<file path="config.mk">
export PLATFORM = ihp-sg13g2
export DESIGN_NAME = addsub_nibble_sequencer
export DESIGN_NICKNAME = d
export VERILOG_FILES = /design/src/rtl/addsub_nibble_sequencer.sv
export SDC_FILE = /design/constraint.sdc
export NUM_CORES = 1
export LEC_CHECK = 0
export ABC_AREA = 1
export BUFFER_PORTS_ARGS = -buffer_cell sg13g2_buf_4
export CORE_MARGIN = 20
export CORE_UTILIZATION = 50
export CTS_BUF_LIST = sg13g2_buf_16
export DETAILED_ROUTE_END_ITERATION = 10
export PLACE_DENSITY_LB_ADDON = 0.2
export SLEW_MARGIN = 10
export SYNTH_ARGS = -nofsm -noshare
export SYNTH_HDL_FRONTEND = slang
export SYNTH_SLANG_ARGS = --single-unit
</file>
<file path="constraint.sdc">
create_clock -name clk -period 2.4 [get_ports clk]
set_input_delay 0.48 -clock clk [delete_from_list [all_inputs] [get_ports clk]]
set_output_delay 0.48 -clock clk [all_outputs]
set_load 0.03 [all_outputs]
</file>
<file path="src/rtl/addsub_nibble_sequencer.sv">
// Multi-cycle controller for an external 4-bit add/sub slice: feeds a WORDS*4-bit
// add or subtract through the slice one nibble per cycle, LSB first, and returns sum plus flags.
module addsub_nibble_sequencer #(
   parameter int WORDS = 2
) (
   input  logic                 clk,
   input  logic                 rst_n,
   input  logic                 op_valid,
   output logic                 op_ready,
   input  logic [4*WORDS-1:0]   op_a,
   input  logic [4*WORDS-1:0]   op_b,
   input  logic                 op_sub,
   output logic [3:0]           add_a,
   output logic [3:0]           add_b,
   output logic                 add_m,
   output logic                 add_cin,
   input  logic [3:0]           add_sum,
   input  logic                 add_cout,
   output logic                 res_valid,
   input  logic                 res_ready,
   output logic [4*WORDS-1:0]   res_sum,
   output logic                 res_cout,
   output logic                 res_ovf,
   output logic                 res_zero,
   output logic                 res_neg
);

   localparam int W  = 4 * WORDS;
   localparam int IW = (WORDS > 1) ? $clog2(WORDS) : 1;
   localparam logic [IW-1:0] LAST_IDX = IW'(WORDS - 1);

   localparam logic [1:0] S_IDLE = 2'd0;
   localparam logic [1:0] S_RUN  = 2'd1;
   localparam logic [1:0] S_DONE = 2'd2;

   logic [1:0]    state;
   logic [IW-1:0] idx;
   logic [W-1:0]  a_reg;
   logic [W-1:0]  b_reg;
   logic          sub_reg;
   logic          carry_reg;
   logic [W-1:0]  sum_next;
   logic          beff;
   logic          in_run;

   assign in_run    = (state == S_RUN);
   assign op_ready  = rst_n && (state == S_IDLE);
   assign res_valid = (state == S_DONE);
   assign beff      = b_reg[W-1] ^ sub_reg;

   always_comb begin
      add_a   = '0;
      add_b   = '0;
      add_m   = 1'b0;
      add_cin = 1'b0;
      if (in_run) begin
         add_a   = a_reg[{idx, 2'b00} +: 4];
         add_b   = b_reg[{idx, 2'b00} +: 4];
         add_m   = sub_reg;
         add_cin = (idx == '0) ? sub_reg : carry_reg;
      end
   end

   // Full sum as it will look after this edge; the zero flag needs the final nibble included.
   always_comb begin
      sum_next = res_sum;
      sum_next[{idx, 2'b00} +: 4] = add_sum;
   end

   always_ff @(posedge clk or negedge rst_n) begin
      if (!rst_n) begin
         state     <= S_IDLE;
         idx       <= '0;
         a_reg     <= '0;
         b_reg     <= '0;
         sub_reg   <= 1'b0;
         carry_reg <= 1'b0;
         res_sum   <= '0;
         res_cout  <= 1'b0;
         res_ovf   <= 1'b0;
         res_zero  <= 1'b0;
         res_neg   <= 1'b0;
      end else begin
         case (state)
            S_IDLE: begin
               if (op_valid) begin
                  a_reg   <= op_a;
                  b_reg   <= op_b;
                  sub_reg <= op_sub;
                  idx     <= '0;
                  state   <= S_RUN;
               end
            end
            S_RUN: begin
               res_sum   <= sum_next;
               carry_reg <= add_cout;
               if (idx == LAST_IDX) begin
                  res_cout <= add_cout;
                  res_ovf  <= (a_reg[W-1] == beff) && (add_sum[3] != a_reg[W-1]);
                  res_zero <= (sum_next == '0);
                  res_neg  <= add_sum[3];
                  state    <= S_DONE;
               end else begin
                  idx <= idx + 1'b1;
               end
            end
            S_DONE: begin
               if (res_ready) state <= S_IDLE;
            end
            default: state <= S_IDLE;
         endcase
      end
   end

endmodule

</file>
# [Yosys cells after proc, flatten, opt, wreduce, memory -nomap -nowiden]
# Index checks and enable logic that the tools add are counted.
[totals] register_bits=33 in_bits=26 output_inout_bits=24 wordCells=47
[op_classes] n_addsub=2 eq_ne=7 shift=4 muxes=13 bitwise=1 n_reduce_logical=9
[ops] operator="8-bit by 4-bit indexed part select with 4-bit output" count=2
[ops] operator="8-bit bitwise mux" count=1
[ops] operator="8-bit zero test" count=1
[ops] operator="4-bit two-way mux" count=2
[ops] operator="4-bit by 5-bit variable shift with 8-bit output, first input constant" count=1
[ops] operator="4-bit by 5-bit indexed part select with 8-bit output" count=1
[ops] operator="2-bit two-way mux" count=3
[ops] operator="2-bit one-hot mux with 3 select lines" count=1
[ops] operator="2-bit AND reduction" count=3
[ops] operator="1-bit two-way mux" count=5
[ops] operator="3-bit negator with 5-bit output" count=1
[ops] operator="2-bit != test, second input constant" count=2
[ops] operator="3-bit AND reduction" count=1
[ops] operator="2-bit by 1-bit == test with 1-bit output, second input constant" count=1
[ops] operator="2-bit == test, second input constant" count=1
[ops] operator="1-bit logical AND" count=2
[ops] operator="2-bit zero test" count=1
[ops] operator="2-bit by 1-bit != test with 1-bit output, second input constant" count=1
[ops] operator="1-bit one-hot mux with 2 select lines" count=1
[ops] operator="2-bit nonzero test" count=1
[ops] operator="1-bit adder, second input constant" count=1
[ops] operator="1-bit == test" count=1
[ops] operator="1-bit != test" count=1
[ops] operator="1-bit bitwise XOR" count=1

# [Longest topological paths before layout]
# Gate-level depths: netlist of the first run.
[depth] word_depth=4 mapped_depth=7 ltp_nobuf=7

# [Least setup slack after synthesis of the first run]
# OpenSTA, ideal clock, no wires.
[synth_timing] kind="flip-flop to output port" startpoint="register state[1]" endpoint="output port add_a[0]" arrival_time_ns=0.871 t_required_ns=1.920 slack_ns=1.049 path_stages_with_launch=7 n_path_buf=1 cell_sequence="dfrbpq_1 > inv_4 > nand2_2 > nor2_2 > inv_4 > buf_8 > o21ai_1"
[synth_via] elab_chain_cells=2
[synth_rtl] item="start: declaration" line="36" source="logic [1:0] state;"
[synth_rtl] item="start signal: assignment" line="72" source="state <= S_IDLE;"
[synth_rtl] item="start signal: assignment" line="91" source="state <= S_RUN;"
[synth_rtl] item="start signal: assignment" line="102" source="state <= S_DONE;"
[synth_rtl] item="2-bit by 1-bit == test with 1-bit output" line="46" source="assign in_run = (state == S_RUN);"
[synth_rtl] item="4-bit two-way mux" line="56" source="if (in_run) begin"
[synth_rtl] item="end: declaration" line="13" source="output logic [3:0] add_a,"
# Every way passes these cells.

# [Worst setup path in the final report of the first run]
[layout_timing] startpoint="register state[1]" endpoint="output port add_b[3]"
[layout_via] elab_chain_cells=2
[layout_rtl] item="2-bit by 1-bit == test with 1-bit output" line="46"
[layout_rtl] item="4-bit two-way mux" line="56"
[layout_rtl] item="end: declaration" line="14" source="output logic [3:0] add_b,"
# Every way passes these cells.

==> impl_metrics.tcl, run 1 <==
set metrics [dict create \
    status "finished, final reports clean" \
    drv_fanout 0 \
    dieWidth_um 113 \
    vias 1197 \
    pwr-share-clk_pct 27.6 \
    p_sw_mw 0.750 \
    end_kind "primary output" \
    die-area_mm2 0.0128 \
    clock_sinks 33 \
    routed_wl_mm 5.61 \
    cts_hold_buffers 0 \
    dp_hpwl_mm 4.25 \
    cts_htree_levels 3 \
    setup_viol 0 \
    worstHoldStart "res_sum[7]$_DFFE_PN0P_" \
    initialDrtViolationCount 52 \
    area_growth_pct 44.0 \
    finClkSkew_ps 4.49 \
    grt_pass1_vias 1279 \
    hold_violations 0 \
    yosys_register_bits 33 \
    num_tap_cells 0 \
    io_pins 50 \
    cp-start-kind "flop" \
    crit_path_max_fanout 7 \
    leakage_nw 106 \
    syn_area_mm2 0.00267 \
    initial_utilization_pct 54.2 \
    layout_commonest_cell "buf_4" \
    reg2reg_slack_ps 1190 \
    reg2reg_from "state[1]$_DFFE_PN0P_" \
    yosysSeqAreaShare_pct 60.5 \
    cts_resized 0 \
    reg2reg_depth 6 \
    via_per_inst 5.42 \
    p_seq_share_pct 43.3 \
    synth-warning-count 1 \
    ant_nets 0 \
    yosysUniqueCellTypes 21 \
    nFillCells 200 \
    drive_above_1_share_pct 29.0 \
    p_int_mw 1.99 \
    postSynthAreaPerCell_um2 17.9 \
    hold_path.class "flop to flop" \
    share_comb_of_total_power_pct 29.1 \
    grt_overflow 0 \
    core_area_mm2 0.00493 \
    finalMaxSlewViolations 0 \
    gp_congestion 0.529 \
    cts_tree "built" \
    powerDensity_mw_per_mm2 713 \
    crit_arrival_ps 1180 \
    ir_drop_v 0.00669 \
    postCtsSetupBuffers 0 \
    root_buffer "buf_16" \
    wl_per_cell_um 25.4 \
    nets 242 \
    switching_share_pct 27.3 \
    io_buffers 49 \
    grt_use_total_pct 6.51 \
    finalCritPeriodShare_pct 69.1 \
    startpoint "state[1]$_DFFE_PN0P_" \
    fmax_ghz 0.603 \
    crit_path_end "add_b[3]" \
    fin_ws_ps 742 \
    std_cell_rows 18 \
    post-route-drc-count 0 \
    grt_pass1_wl_mm 8.71 \
    finalSetupTns_ps 0 \
    cap_violations 0 \
    drt_pass1_iterations 4 \
    post-route-cell-area_mm2 0.00385 \
    cts.reportedPaths.clkPinSlew_ps 20 \
    syn_inst 149 \
    rsz0062_at_grt "false" \
    numCtsBuffers 9 \
    syn_nets 175 \
    path_class "flop to primary output" \
    antenna_found_initial 0 \
    max_slew_margin_pct 90.8 \
    die_h_um 113 \
    final_core_util_pct 78.0 \
    place_area_mm2 0.00340 \
    mostFrequentLayoutCells "buf_4, dfrbpq_1, inv_1" \
    fin_crit_ps 1660 \
    crit_required_ps 1920 \
    grt_max_degree 9 \
    clock_latency_ps 160 \
    place_ws_ps 908 \
    antenna_cells 0 \
    tightest_slew_ps 231 \
    clock_path_buffers 2 \
    r2r_end "a_reg[2]$_DFFE_PN0P_" \
]
## logic make-up (layout without fill, tap and decap cells)
family	after synthesis	in the layout	synth area share (%)
AO/OA/AOI/OAI	29	29	9.84
XOR/XNOR	2	2	1.09
buffers and inverters	24	96	6.86
flip-flops	33	33	60.5
multiplexers	10	10	6.79
AND/OR/NAND/NOR	51	51	14.9
## layout make-up
class                           count  area (um^2)  area share [%]
Timing Repair Buffer               61          798            20.7
Clock buffer                        9          408            10.6
Clock inverter                      7         38.1           0.990
Sequential cell                    33         1620            42.0
Multi-Input combinational cell     92          873            22.7
Inverter                           19          114            2.97
## metal layers
metal | up-vias | global-route usage [%] | part of all wire, % | wire length (um)
Metal2 | 528 | 17.4 | 57 | 3190
Metal1 | 648 | - | - | -
Metal5 | - | 0 | 0 | 0
Metal3 | 21 | 9.62 | 42 | 2340
Metal4 | 0 | 0 | 1.4 | 81
## through the flow
stage                     cells  power (mW)  hold WS, ps
final                       221        2.74          292
after global routing        221        2.86          303
after CTS                   221        2.76          296
after detailed placement    205        1.99          288
after global placement      205        1.96          280
after floorplan             149        1.66          268
## worst min path at each step
stage | end | cells past startpoint | slack, ps
2_1_floorplan | carry_reg$_DFFE_PN0P_ | 2 | 270
3_3_place_gp | carry_reg$_DFFE_PN0P_ | 2 | 280
3_5_place_dp | res_ovf$_DFFE_PN0P_ | 2 | 290
4_1_cts | res_sum[6]$_DFFE_PN0P_ | 2 | 300
5_1_grt | a_reg[6]$_DFFE_PN0P_ | 2 | 300
6_report | res_sum[7]$_DFFE_PN0P_ | 2 | 290
## power groups by stage
stage,logic [mW],clock network (mW),registers [mW]
after floorplan,0.416,0,1.24
after global placement,0.777,0,1.18
after detailed placement,0.801,0,1.19
after CTS,0.812,0.760,1.19
after global routing,0.870,0.783,1.21
final,0.798,0.756,1.19
## synthesized netlist by cell type, drive strengths merged
cell	instances	share of area (%)
dfrbpq	33	60
nand2	23	6.4
nor2	20	5.8
inv	19	4.3
a21oi	16	5.4
o21ai	13	4.4
mux2	10	6.8
buf	5	2.6
nor2b	3	1.0
nand3	2	0.68
and2	1	0.34
nand2b	1	0.34
nor3	1	0.34
xnor2	1	0.54
xor2	1	0.54
## critical path, stage by stage, from the launching register on
cell and delay, ps:
dfrbpq_1 200, inv_4 30, nand2_2 100, nor2_2 180, inv_4 80, buf_1 140, o21ai_1 130, buf_4 150
Power figures use the tool's default switching activity.
==> inputs of run 2 (changes only) <==
==> constraint.sdc (replaced) <==
create_clock -name clk -period 1.65 [get_ports clk]
set_input_delay 0.33 -clock clk [delete_from_list [all_inputs] [get_ports clk]]
set_output_delay 0.33 -clock clk [all_outputs]
set_load 0.03 [all_outputs]
==> impl_metrics.tcl, run 2 (synthesized netlist as in run 1, its figures left out) <==
set metrics [dict create \
    status "finished, final reports clean" \
    finalSetupTns_ps 0 \
    drv_fanout 0 \
    antenna_found_initial 0 \
    slowest_delay_ps 200 \
    area_growth_pct 44.5 \
    clock_sinks 33 \
    post-route-drc-count 0 \
    cts_resized 0 \
    highest_layer "Metal4" \
    drt_pass1_iterations 4 \
    hold_path.class "flop to flop" \
    num_tap_cells 0 \
    wl_per_cell_um 25.0 \
    drive_above_1_share_pct 29.3 \
    io_buffers 49 \
    mostFrequentLayoutCells "buf_4, dfrbpq_1, inv_1" \
    ir_drop_v 0.00505 \
    crit_required_ps 1320 \
    path_buf_inv 4 \
    metal2Wirelength_mm 3.09 \
    vias 1173 \
    nets 243 \
    finalMaxSlewViolations 0 \
    io_pins 50 \
    cts_hold_buffers 0 \
    powerDensity_mw_per_mm2 1030 \
    grt_overflow 0 \
    cap_violations 0 \
    fin_crit_ps 1480 \
    cts.reportedPaths.clkPinSlew_ps 20 \
    rsz0062_at_grt "false" \
    cpLargestDelayFamily "buffers and inverters" \
    antenna_cells 0 \
    dp_hpwl_mm 4.22 \
    via_per_inst 5.28 \
    grt_max_degree 9 \
    postCtsSetupBuffers 0 \
    core_area_mm2 0.00493 \
    ant_nets 0 \
    grt_pass1_wl_mm 8.47 \
    std_cell_rows 18 \
    final_core_util_pct 78.3 \
    hold_ws_ps 293 \
    hold_violations 0 \
    finalCritPeriodShare_pct 89.8 \
    clock_latency_ps 160 \
    end_kind "primary output" \
    slowest_stage "dfrbpq_1" \
    crit_chain "inv_4 > nand2_2 > nor2_2 > inv_4 > buf_1 > o21ai_1 > buf_4" \
    cts_htree_levels 3 \
    gp_congestion 0.530 \
    finClkSkew_ps 0.974 \
    leakage_nw 109 \
    layout_commonest_cell "buf_4" \
    initial_utilization_pct 54.2 \
    fmax_ghz 0.675 \
    cp-start-kind "flop" \
    dieWidth_um 113 \
    metal3_length_mm 2.33 \
    numCtsBuffers 9 \
    setup_viol 0 \
    max_slew_margin_pct 90.8 \
    initialDrtViolationCount 47 \
    root_buffer "buf_16" \
    die-area_mm2 0.0128 \
    crit_arrival_ps 1150 \
    path_class "flop to primary output" \
    die_h_um 113 \
    grt_use_total_pct 6.43 \
    grt_pass1_vias 1246 \
    clock_path_buffers 2 \
    wl_metal4_um 122 \
    tightest_slew_ps 231 \
    routed_wl_mm 5.55 \
    crit_path_max_fanout 7 \
    cts_tree "built" \
    cp_common_cell "inv_4" \
]
==> run 2: per-layer routing <==
| metal | global-route usage, % | up-vias |
|---|---|---|
| Metal4 | 0.192 | 0 |
| Metal2 | 16.9 | 509 |
| Metal3 | 9.59 | 17 |
| Metal1 | - | 647 |
| Metal5 | 0 | - |
==> run 2: final timing paths <==
kind	endpoint	from	slack (ps)	cells past startpoint
worst max register to register	res_sum[2]$_DFFE_PN0P_	state[1]$_DFFE_PN0P_	510	6
worst min register to register	carry_reg$_DFFE_PN0P_	carry_reg$_DFFE_PN0P_	290	2
worst max-delay path	add_cin	state[1]$_DFFE_PN0P_	170	7
worst min-delay path	carry_reg$_DFFE_PN0P_	carry_reg$_DFFE_PN0P_	290	2
min in group asynchronous	res_sum[4]$_DFFE_PN0P_	rst_n	380	1
max in group asynchronous	b_reg[6]$_DFFE_PN0P_	rst_n	830	3
==> run 2: worst reg2reg max path, stage delays in order (launching register included) <==
cell and delay (ps):
dfrbpq_1 200, inv_4 30, nand2_2 100, nor2_2 130, buf_1 160, buf_1 190, mux2_1 200
==> run 2: final cells by class <==
class	count	area, um^2
flip-flops and latches	33	1620
clock buffers	9	408
clock inverters	7	38.1
fillers	179	1070
inverters	19	114
repair buffers	62	813
multi-input cells	92	873
==> run 2: per-stage QoR <==
stage,cell area [um^2],instances,setup WS (ps),power [mW]
floorplan,2670,149,449,2.41
global placement,3420,206,400,2.86
detailed placement,3420,206,355,2.89
CTS,3860,222,149,4.02
global route,3860,222,74.3,4.15
finish,3860,222,168,3.99
==> run 2: where the power goes <==
group          switching, mW  internal (mW)  total [mW]
Sequential             0.141           1.58        1.72
Combinational          0.651          0.517        1.17
Clock                  0.289          0.803        1.09
Total                   1.08           2.90        3.99
